**src/rtl/uart_rx_ctrl.sv**
```systemverilog
// UART receive controller: 16x oversampled start/data/stop sequencing with a
// valid/ready byte output and framing-error / overrun pulses.
module uart_rx_ctrl #(
    parameter int unsigned CLK_DIV   = 27,
    parameter int unsigned DATA_BITS = 8
) (
    input  logic                 clk,
    input  logic                 rst,
    input  logic                 rx,
    output logic [DATA_BITS-1:0] data,
    output logic                 valid,
    input  logic                 ready,
    output logic                 frame_err,
    output logic                 overrun,
    output logic                 busy
);

    localparam int unsigned      PreW    = (CLK_DIV > 1) ? $clog2(CLK_DIV) : 1;
    localparam logic [PreW-1:0]  PreMax  = PreW'(CLK_DIV - 1);
    localparam logic [3:0]       LastBit = 4'(DATA_BITS - 1);

    typedef enum logic [2:0] {
        StIdle,
        StStart,
        StData,
        StStop,
        StWaitHigh
    } state_t;

    state_t                 state;
    logic                   rx_m;
    logic                   rx_s;
    logic [PreW-1:0]        pre_cnt;
    logic                   os_tick;
    logic [3:0]             tick_cnt;
    logic [3:0]             bit_cnt;
    logic [DATA_BITS-1:0]   shreg;

    always_ff @(posedge clk or posedge rst) begin
        if (rst) begin
            rx_m <= 1'b1;
            rx_s <= 1'b1;
        end else begin
            rx_m <= rx;
            rx_s <= rx_m;
        end
    end

    always_ff @(posedge clk or posedge rst) begin
        if (rst) begin
            pre_cnt <= '0;
        end else if (os_tick) begin
            pre_cnt <= '0;
        end else begin
            pre_cnt <= pre_cnt + 1'b1;
        end
    end

    assign os_tick = (pre_cnt == PreMax);

    always_ff @(posedge clk or posedge rst) begin
        if (rst) begin
            state     <= StIdle;
            tick_cnt  <= '0;
            bit_cnt   <= '0;
            shreg     <= '0;
            data      <= '0;
            valid     <= 1'b0;
            frame_err <= 1'b0;
            overrun   <= 1'b0;
            busy      <= 1'b0;
        end else begin
            frame_err <= 1'b0;
            overrun   <= 1'b0;
            if (valid && ready) begin
                valid <= 1'b0;
            end
            if (os_tick) begin
                case (state)
                    StIdle: begin
                        if (!rx_s) begin
                            state    <= StStart;
                            tick_cnt <= '0;
                            busy     <= 1'b1;
                        end
                    end
                    StStart: begin
                        if (tick_cnt == 4'd7) begin
                            if (!rx_s) begin
                                state    <= StData;
                                tick_cnt <= '0;
                                bit_cnt  <= '0;
                            end else begin
                                // Start bit gone by mid-bit: treat as a glitch.
                                state <= StIdle;
                                busy  <= 1'b0;
                            end
                        end else begin
                            tick_cnt <= tick_cnt + 4'd1;
                        end
                    end
                    StData: begin
                        if (tick_cnt == 4'd15) begin
                            shreg    <= {rx_s, shreg[DATA_BITS-1:1]};
                            bit_cnt  <= bit_cnt + 4'd1;
                            tick_cnt <= '0;
                            if (bit_cnt == LastBit) begin
                                state <= StStop;
                            end
                        end else begin
                            tick_cnt <= tick_cnt + 4'd1;
                        end
                    end
                    StStop: begin
                        if (tick_cnt == 4'd15) begin
                            tick_cnt <= '0;
                            if (rx_s) begin
                                state <= StIdle;
                                busy  <= 1'b0;
                                // A same-cycle accept frees the holding register.
                                if (!valid || ready) begin
                                    data  <= shreg;
                                    valid <= 1'b1;
                                end else begin
                                    overrun <= 1'b1;
                                end
                            end else begin
                                frame_err <= 1'b1;
                                state     <= StWaitHigh;
                            end
                        end else begin
                            tick_cnt <= tick_cnt + 4'd1;
                        end
                    end
                    StWaitHigh: begin
                        if (rx_s) begin
                            state <= StIdle;
                            busy  <= 1'b0;
                        end
                    end
                    default: begin
                        state <= StIdle;
                        busy  <= 1'b0;
                    end
                endcase
            end
        end
    end

endmodule

```
**config.mk**
```make
export PLATFORM = asap7
export DESIGN_NAME = uart_rx_ctrl
export DESIGN_NICKNAME = d
export VERILOG_FILES = /design/src/rtl/uart_rx_ctrl.sv
export SDC_FILE = /design/constraint.sdc
export NUM_CORES = 1
export LEC_CHECK = 0
export BUFFER_PORTS_ARGS = -buffer_cell BUFx3_ASAP7_75t_R
export CAP_MARGIN = 20
export CORE_ASPECT_RATIO = 1.4
export CORE_MARGIN = 1
export CORE_UTILIZATION = 33
export CORNER = WC
export CTS_BUF_LIST = BUFx8_ASAP7_75t_R
export CTS_CLUSTER_SIZE = 12
export DETAILED_ROUTE_END_ITERATION = 10
export PLACE_DENSITY = 0.58
export SYNTH_ARGS = -nofsm -noshare
export SYNTH_HDL_FRONTEND = slang
export SYNTH_SLANG_ARGS = --single-unit
```
**constraint.sdc**
```tcl
# times in ps, capacitances in fF
create_clock -name clk -period 391 [get_ports clk]
set_clock_uncertainty 5 [all_clocks]
set_input_delay 117.3 -clock clk [delete_from_list [all_inputs] [get_ports clk]]
set_output_delay 117.3 -clock clk [all_outputs]
set_load 2 [all_outputs]
```
==> results.md, run 1 <==
- Psw: 38.29 µW
- Slew @ Worst Pin: 136.2 ps
- First-pass DRT Iterations: 4
- Filler instances: 485
- Netlist Area Pre-Place: 31.73 µm²
- Critical Path Start Type: flop
- Wirelength per Cell: 1.490 µm
- Endpoints failing setup: 18
- Seq/Total Area, Yosys: 45.40%
- Synth warn: 1
- Hold crit path type: in -> reg
- Die W: 10.29 µm
- Unrepaired setup endpoints after global routing: true
- Std cell rows: 42
- Area Growth Syn to Fin: 27.34%
- Hold buffers post-CTS: 0
- Area share of the largest cell type after synthesis: 45.40%
- Clock group share of total power: 53.3%
- Max-cap violations: 0
- Number of nets in the layout: 311
- Synth Register Bits: 38
- CTS tree: done
- Global-route wire length before repair: 1003 µm
- Max Freq: 2526 MHz
- Asr flop ratio synth: 100.0%
- Kind of end point of the critical path: flop
- Vias in the first global route: 2,188
- Worst EP arrival: 429 ps
- Core Region: 93.08 µm²
- Clock Latency Late Sink: 67 ps
- Crit Path Max Fanout: 5
- Reg2reg setup slack: -5 ps
- Mapped Cells: 223
- Pint: 98.98 µW
- Final Hold Fails: 0
- CTS root buffer: BUFx8
- Final period util: 101.3%
- Worst Path Required: 424 ps
- DR iter-0 viols: 55
- P per Cell Area: 3409 nW/µm²
- DIE AREA: 139.9 µm²
- Leak pwr: 452.5 nW
- Netlist cell types: 34
- Clock Pin Slew Worst Setup and Hold Paths: 23 ps
- Seq pwr share: 39.3%
- H-tree depth: 2
- GR Util All Layers: 5.474%
- Worst slew margin: 57.44%
- Most instantiated library cell after synthesis: DFFASRHQNx1
- DRC: 0
- Failing checks: negative setup slack
- Total grt overflow: 0
- Wirelength, routed: 584 µm
- Outcome: complete, but fails checks
- Synth Area per Inst: 0.1423 µm²
- Clk buf depth: 2
- PortBufs: 15
- Final ANT Viol Nets: 0
- Comb pwr share: 7.4%
- Vias: 2,291
- Synth area leader: DFFASRHQNx1
- Ys flop type: DFFASRHQNx1
- Ports: 16
- Die height: 13.60 µm
- Synth top area cells: DFFASRHQNx1 (45%), OA21x2 (5.8%), OR3x1 (5.2%)
- Sink Count: 38
- Sw frac: 27.80%
- Post-DP HPWL: 453 µm
- Final worst slack: -4.957 ps
- Post-DR vias/cell: 5.844
- Largest net degree at the start of global routing: 21
- Placer congestion estimate: 0.5168
- Share of post-route cells with drive strength above 1: 36.04%
- Minimum clock period: 396.0 ps
- Ant diodes: 0
- Cts bufs inserted: 5
- Setup slack at placement: -6.385 ps
- Post-synth top cells: DFFASRHQNx1 (38), INVx1 (37), OR3x1 (19)
- Setup CP Type: reg -> reg
- Final hold slack: 42.99 ps
- Peak VDD IR: 0.001418 V
- Initial core utilization: 34.09%
- Slew Limit Fails: 0
-- worst paths after layout --
| check | startpoint | to | cells past startpoint |
|---|---|---|---|
| setup / recovery | tick_cnt[0]$_DFFE_PP0P_ | frame_err$_DFF_PP0_ | 5 |
| hold / removal | rx | rx_m$_DFF_PP1_ | 1 |
| setup reg to reg | tick_cnt[0]$_DFFE_PP0P_ | frame_err$_DFF_PP0_ | 5 |
| hold reg to reg | rx_m$_DFF_PP1_ | rx_s$_DFF_PP1_ | 1 |
| max in group asynchronous | rst | busy$_DFFE_PP0P_ | 3 |
| min in group asynchronous | rst | shreg[0]$_DFFE_PP0P_ | 2 |
-- critical path, cell delays in order, from the launching register on --
cell and delay (ps):
DFFASRHQNx1 94, OR4x1 67, OR5x1 86, BUFx6f 41, OR4x1 60, INVx2 13
-- registers in the layout, indices dropped and copies added (netlist names) --
register and flops:
data 8, shreg 8, pre_cnt 5, bit_cnt 4
tick_cnt 4, state 3, busy 1, frame_err 1
overrun 1, rx_m 1, rx_s 1, valid 1
-- cell type report --
type	count	area, µm²	share of cell area, %
inverters	38	1.691	4.186
flip-flops and latches	38	14.41	35.65
tie cells	38	1.662	4.114
clock inverters	2	0.1458	0.3609
multi-input cells	132	14.62	36.20
well taps	84	2.449	6.063
clock buffers	6	1.050	2.598
repair buffers	54	4.374	10.83
-- placed cells by master (no fill, tap or decap), types with 5 or more instances in the layout --
cell type    synthesis  layout
OA21x2              18      18
OAI22x1              5       5
NAND2x1             11      11
BUFx2               10      32
OR4x1               15      14
BUFx8                0       6
AND2x2               6       6
DFFASRHQNx1         38      38
BUFx3                2      20
INVx1               37      36
OA211x2              8       8
TIEHIx1              1      38
OR3x1               19      19
AND4x1               5       5
-- metal layers --
| layer | part of all wire (%) | wire [µm] | GRT usage [%] |
|---|---|---|---|
| M2 | 36 | 211 | 10.72 |
| M7 | 0 | 0 | 0 |
| M5 | 1.7 | 10 | 1.509 |
| M4 | 4.8 | 28 | 1.534 |
| M3 | 57 | 333 | 12.61 |
| M6 | 0 | 0 | 0 |
-- stage by stage --
| step | util, % | area, µm² | total power [mW] | instances | TNS, ps |
|---|---|---|---|---|---|
| after floorplan | - | 33.39 | 0.06298 | 260 | -295.6 |
| after global placement | 41.49 | 38.62 | 0.06551 | 379 | -6.446 |
| after detailed placement | 41.49 | 38.62 | 0.06551 | 379 | -39.34 |
| after CTS | 43.20 | 40.21 | 0.1393 | 392 | -73.73 |
| after global routing | 43.41 | 40.40 | 0.1423 | 392 | -281.7 |
| final | 43.41 | 40.40 | 0.1377 | 392 | -42.21 |
-- power groups by stage --
stage | registers, mW | logic (mW) | clock network (mW)
final | 0.0542 | 0.0101 | 0.0734
after floorplan | 0.0555 | 0.00752 | 0
after global routing | 0.0542 | 0.0110 | 0.0771
after detailed placement | 0.0554 | 0.0101 | 0
after CTS | 0.0542 | 0.0101 | 0.0750
after global placement | 0.0555 | 0.0101 | 0
-- logic make-up (layout without fill, tap and decap cells) --
family,Yosys count,in the layout,share of synthesized area (%)
flops,38,38,45.40
compound gates,51,51,20.04
xor+xnor,3,3,1.517
simple gates,78,78,23.94
other cells,1,38,0.1379
buf+inv,52,100,8.961
-- repair_timing --
item | 4_1_cts | 5_1_grt
gates resized for setup | 2 | 2
setup endpoints to repair | 20 | 24
gates cloned | 2 | 0
setup buffers | 3 | 0
pin swaps | 5 | 3
(Power assumes the default switching activity.)
==> run 2: changes to the inputs <==
MAX_ROUTING_LAYER = M5   (was unset)
==> results.md, run 2 (synthesis results as in run 1) <==
- Outcome: complete, but fails checks
- Failing checks: negative setup slack
- Slew Limit Fails: 0 (unchanged)
- Cts bufs inserted: 5 (unchanged)
- Initial core utilization: 34.09% (unchanged)
- Vias: 2,297 (+0.26%)
- Share of post-route cells with drive strength above 1: 36.04% (unchanged)
- Peak VDD IR: 0.001860 V (+31%)
- Slowest Stage Delay on Critical Path: 93 ps (about the same)
- Final worst slack: -4.834 ps (+0.1228 ps)
- Reg2reg setup slack: -5 ps (about the same)
- First-pass DRT Iterations: 4 (unchanged)
- Path depth of the worst reg2reg path: 5 (unchanged)
- PortBufs: 15 (unchanged)
- Final Hold Fails: 0 (unchanged)
- Commonest non-fill, non-tap cells in the layout: DFFASRHQNx1 (38), TIEHIx1 (38), INVx1 (36), BUFx2 (32), BUFx3 (20)
- Beginning of the worst register-to-register path: tick_cnt[2]$_DFFE_PP0P_
- Ant diodes: 0 (unchanged)
- Leak pwr: 452.3 nW (about the same)
- CTS root buffer: BUFx8
- Kind of end point of the critical path: flop
- Global-route wire length before repair: 1010 µm (+0.70%)
- P per Cell Area: 3348 nW/µm² (-1.8%)
- Max-cap violations: 0 (unchanged)
- Hold crit path type: in -> reg
- DR iter-0 viols: 46 (-16%)
- Clock Pin Slew Worst Setup and Hold Paths: 24 ps (about the same)
- Die height: 13.60 µm (unchanged)
- Clock Latency Late Sink: 69 ps (about the same)
- Post-layout util: 43.33% (-0.078 points)
- GR Util All Layers: 7.278% (+1.8 points)
- Post-DP HPWL: 458.4 µm (+1.2%)
- Unrepaired setup endpoints after global routing: true
- Wirelength, routed: 592 µm (+1.4%)
- Endpoints failing setup: 9 (-9)
- Crit-path cells: OR4x1 -> OR5x1 -> BUFx6f -> OR4x1 -> INVx2
- Max Freq: 2526 MHz (about the same)
- Filler instances: 495 (+2.1%)
- Number of nets in the layout: 311 (unchanged)
- Area Growth Syn to Fin: 27.11%
- H-tree depth: 2 (unchanged)
- Slew @ Worst Pin: 136.3 ps (+0.06708 ps)
- Core Region: 93.08 µm² (unchanged)
- Final period util: 101.2% (about the same)
- CP endpoint: frame_err$_DFF_PP0_
- Worst EP arrival: 431 ps (+2 ps)
- Hold buffers post-CTS: 0 (unchanged)
- R2r endpoint: frame_err$_DFF_PP0_
- Clk buf depth: 2 (unchanged)
- Worst path bufs/invs: 2 (unchanged)
- CP max stage cell: DFFASRHQNx1
- Final ANT Viol Nets: 0 (unchanged)
- Std cell rows: 42 (unchanged)
- Top Registers: data x8, shreg x8, pre_cnt x5
- DIE AREA: 139.9 µm² (unchanged)
- DRC: 0 (unchanged)
- Largest net degree at the start of global routing: 21 (unchanged)
- Top delay family on crit path: simple AND/OR/NAND/NOR gates
- Worst slew margin: 57.42% (about the same)
- Total power: 135.0 µW (-2.0%)
- Worst Path Required: 426 ps (+2 ps)
- CTS tree: done
- Ports: 16 (unchanged)
- CP Depth: 5 (unchanged)
- Post-DR vias/cell: 5.860 (+0.26%)
- Minimum clock period: 395.8 ps (-0.1228 ps)
- Final hold slack: 41.57 ps (-1.419 ps)
- CP Launch Point: tick_cnt[2]$_DFFE_PP0P_
- Die W: 10.29 µm (unchanged)
- Total grt overflow: 0 (unchanged)
- Critical Path Start Type: flop
- Crit Path Max Fanout: 10 (+5)
- Vias in the first global route: 2,176 (-0.55%)
- Setup CP Type: reg -> reg
- Wirelength per Cell: 1.510 µm (+1.4%)
- CP most frequent cell: OR4x1
- Sink Count: 38 (unchanged)
- Placer congestion estimate: 0.5510 (+6.6%)
-- run 2: cell count changes in the layout (fill, tap and decap cells not counted), sizes merged --
| cell | delta |
|---|---|
| BUF | -1 |
| INV | +1 |
-- run 2: metal layers --
metal	GRT usage [%]	routed length [µm]	vias to the layer above
M7	-	0	-
M6	-	0	0
M5	1.629	11	0
M4	1.562	26	15
M3	12.75	337	70
M2	11.00	216	1304
M1	-	-	908
-- run 2: worst reg2reg max path, stage by stage, from the launching register on --
cell and delay, ps:
DFFASRHQNx1 93, OR4x1 70, OR5x1 81, BUFx6f 42, OR4x1 64, INVx2 13
-- run 2: worst min-delay path by stage --
stage | slack, ps | depth (start not counted) | start | endpoint
2_1_floorplan | 62 | 1 | rx_m$_DFF_PP1_ | rx_s$_DFF_PP1_
5_1_grt | 38 | 1 | rx | rx_m$_DFF_PP1_
3_3_place_gp | 63 | 1 | rx_m$_DFF_PP1_ | rx_s$_DFF_PP1_
3_5_place_dp | 63 | 1 | rx_m$_DFF_PP1_ | rx_s$_DFF_PP1_
6_report | 42 | 1 | rx | rx_m$_DFF_PP1_
4_1_cts | 40 | 1 | rx | rx_m$_DFF_PP1_
-- run 2: repair_timing --
action	4_1_cts	5_1_grt
setup buffers	2	2
pin swaps	2	0
resized for setup	2	2
cloned	1	0
setup endpoints to repair	20	24
-- run 2: per-stage QoR --
stage	setup TNS [ps]	std cells	cell area (µm²)	setup slack (ps)
2_1_floorplan	-295.6	260	33.39	-28.11
3_3_place_gp	-5.526	379	38.62	-2.163
3_5_place_dp	-49.53	379	38.62	-7.409
4_1_cts	-23.09	390	39.99	-5.992
5_1_grt	-187.2	392	40.33	-15.10
6_report	-16.68	392	40.33	-4.834
-- run 2: where the power goes --
part           switching (mW)  internal (mW)
Sequential           0.000303         0.0538
Combinational         0.00697        0.00286
Clock                  0.0337         0.0370
Total                  0.0409         0.0936
-- run 2: final cells by class --
class | instances | area (µm²) | share of cell area, %
Multi-Input combinational cell | 132 | 14.62 | 36.26
Sequential cell | 38 | 14.41 | 35.72
Timing Repair Buffer | 54 | 4.374 | 10.85
Tap cell | 84 | 2.449 | 6.074
Inverter | 38 | 1.691 | 4.194
Tie cell | 38 | 1.662 | 4.121
Clock buffer | 5 | 0.8748 | 2.169
Clock inverter | 3 | 0.2479 | 0.6146
==> run 3: changes to the inputs <==
CORE_UTILIZATION = 44   (was 33)
PLACE_DENSITY = 0.7   (was 0.58)
==> results.md, run 3 (synthesis results as in run 1) <==
- Sw frac: 29.67% (-0.65 points)
- Total power: 133.9 µW (-0.86%)
- Global-route wire length before repair: 959 µm (-5.0%)
- Placed cell area: 38.20 µm² (-1.1%)
- Outcome: complete, but fails checks
- DIE AREA: 110.5 µm² (-21%)
- Comb pwr share: 7.5% (about the same)
- First-pass DRT Iterations: 2 (-2)
- Top Registers: data x8, shreg x8, pre_cnt x5
- Share of post-route cells with drive strength above 1: 36.25% (+0.21 points)
- Clock Latency Late Sink: 67 ps (about the same)
- Final ANT Viol Nets: 0 (unchanged)
- Cts bufs inserted: 5 (unchanged)
- Final Non-Filler Cells: 381 (-2.8%)
- Vias: 2,266 (-1.3%)
- Total grt overflow: 0 (unchanged)
- Reg2reg setup slack: -3 ps (+2 ps)
- H-tree depth: 2 (unchanged)
- Hold crit path type: in -> reg
- Worst slew margin: 61.45% (+4.0 points)
- Post-DP HPWL: 441.3 µm (-3.7%)
- Number of nets in the layout: 312 (+0.32%)
- Clock Pin Slew Worst Setup and Hold Paths: 23 ps (about the same)
- Core Region: 69.28 µm² (-26%)
- Clock group share of total power: 52.0% (-0.4 points)
- Final setup TNS: -15.35 ps (+1.330 ps)
- Failing checks: negative setup slack
- Sink Count: 38 (unchanged)
- PortBufs: 15 (unchanged)
- Post-DR vias/cell: 5.948 (+1.5%)
- Unrepaired setup endpoints after global routing: true
- Commonest non-fill, non-tap cells in the layout: DFFASRHQNx1 (38), TIEHIx1 (38), INVx1 (36), BUFx2 (29), BUFx3 (22)
- Crit Path Max Fanout: 20 (+10)
- Largest net degree at the start of global routing: 22 (+4.8%)
- Slew Limit Fails: 0 (unchanged)
- Die height: 12.05 µm (-11%)
- Max-cap violations: 0 (unchanged)
- Seq pwr share: 40.5% (+0.4 points)
- Pint: 93.67 µW (about the same)
- Worst EP arrival: 430 ps (-2 ps)
- Kind of end point of the critical path: flop
- Clk buf depth: 2 (unchanged)
- Final worst slack: -3.159 ps (+1.676 ps)
- Area Growth Syn to Fin: 27.07% (about the same)
- Final period util: 100.8% (-0.43 points)
- Finished Cell Area: 40.31 µm² (about the same)
- Final hold slack: 42.50 ps (+0.9268 ps)
- Placed cell count: 365 (-3.7%)
- Final Hold Fails: 0 (unchanged)
- Placer congestion estimate: 0.5668 (+2.9%)
- Post-layout util: 58.19% (+15 points)
- Setup slack at placement: -1.710 ps (+5.699 ps)
- DRC: 0 (unchanged)
- CTS tree: done
- Wirelength, routed: 571 µm (-3.5%)
- CTS root buffer: BUFx8
- Max Freq: 2537 MHz (+0.43%)
- Die W: 9.176 µm (-11%)
- Initial core utilization: 45.79% (+12 points)
- GR Util All Layers: 8.502% (+1.2 points)
- Worst Path Required: 426 ps (about the same)
- Ports: 16 (unchanged)
- Vias in the first global route: 2,092 (-3.9%)
- Ant diodes: 0 (unchanged)
- Std cell rows: 36 (-14%)
- Wirelength per Cell: 1.499 µm (-0.76%)
- Slew @ Worst Pin: 123.4 ps (-12.88 ps)
- DR iter-0 viols: 33 (-28%)
- Minimum clock period: 394.2 ps (-1.676 ps)
- Psw: 39.72 µW (-3.0%)
- Setup CP Type: reg -> reg
- Peak VDD IR: 0.001763 V (-5.2%)
- Leak pwr: 463.4 nW (+2.5%)
- P per Cell Area: 3320 nW/µm² (-0.83%)
- Critical Path Start Type: flop
- Endpoints failing setup: 9 (unchanged)
==> run 3: worst max-delay path, cell delays in order, from the launching register on <==
cell and delay, ps:
DFFASRHQNx1 94, OR4x1 69, OR5x1 76, BUFx6f 44
OR4x1 65, INVx2 13
==> run 3: layer usage <==
metal | wire (µm) | track usage (%) | vias to the layer above
M7 | 0 | - | -
M6 | 0 | - | 0
M5 | 12 | 1.802 | 0
M4 | 33 | 1.601 | 13
M3 | 317 | 14.57 | 92
M2 | 207 | 13.45 | 1251
M1 | - | - | 910
==> run 3: power by group through the flow <==
stage	registers [mW]	logic [mW]	clock network, mW
6_report	0.0542	0.0101	0.0695
3_3_place_gp	0.0555	0.00984	0
5_1_grt	0.0543	0.0108	0.0730
2_1_floorplan	0.0555	0.00752	0
3_5_place_dp	0.0555	0.00989	0
4_1_cts	0.0542	0.00991	0.0707
==> run 3: area by class of cell <==
class / instances / area (µm²)
Timing Repair Buffer: 55 / 4.622
Clock buffer: 5 / 0.8748
Multi-Input combinational cell: 132 / 14.71
Clock inverter: 3 / 0.2479
Inverter: 38 / 1.691
Sequential cell: 38 / 14.41
Fill cell: 382 / 28.97
Tie cell: 38 / 1.662
Tap cell: 72 / 2.100
==> run 3: path summary, 6_finish.rpt <==
check	startpoint	endpoint	cells after the start
setup / recovery	tick_cnt[2]$_DFFE_PP0P_	frame_err$_DFF_PP0_	5
hold / removal	rx	rx_m$_DFF_PP1_	1
setup reg to reg	tick_cnt[2]$_DFFE_PP0P_	frame_err$_DFF_PP0_	5
hold reg to reg	rx_m$_DFF_PP1_	rx_s$_DFF_PP1_	1
max in group asynchronous	rst	state[0]$_DFFE_PP0P_	3
min in group asynchronous	rst	data[3]$_DFFE_PP0P_	2
==> run 3: repair_timing <==
action | in CTS | in global routing
resized for setup | 2 | 5
hold buffers | 0 | 0
pin swaps | 1 | 3
endpoints found under the setup margin | 3 | 25
setup buffers | 2 | 6
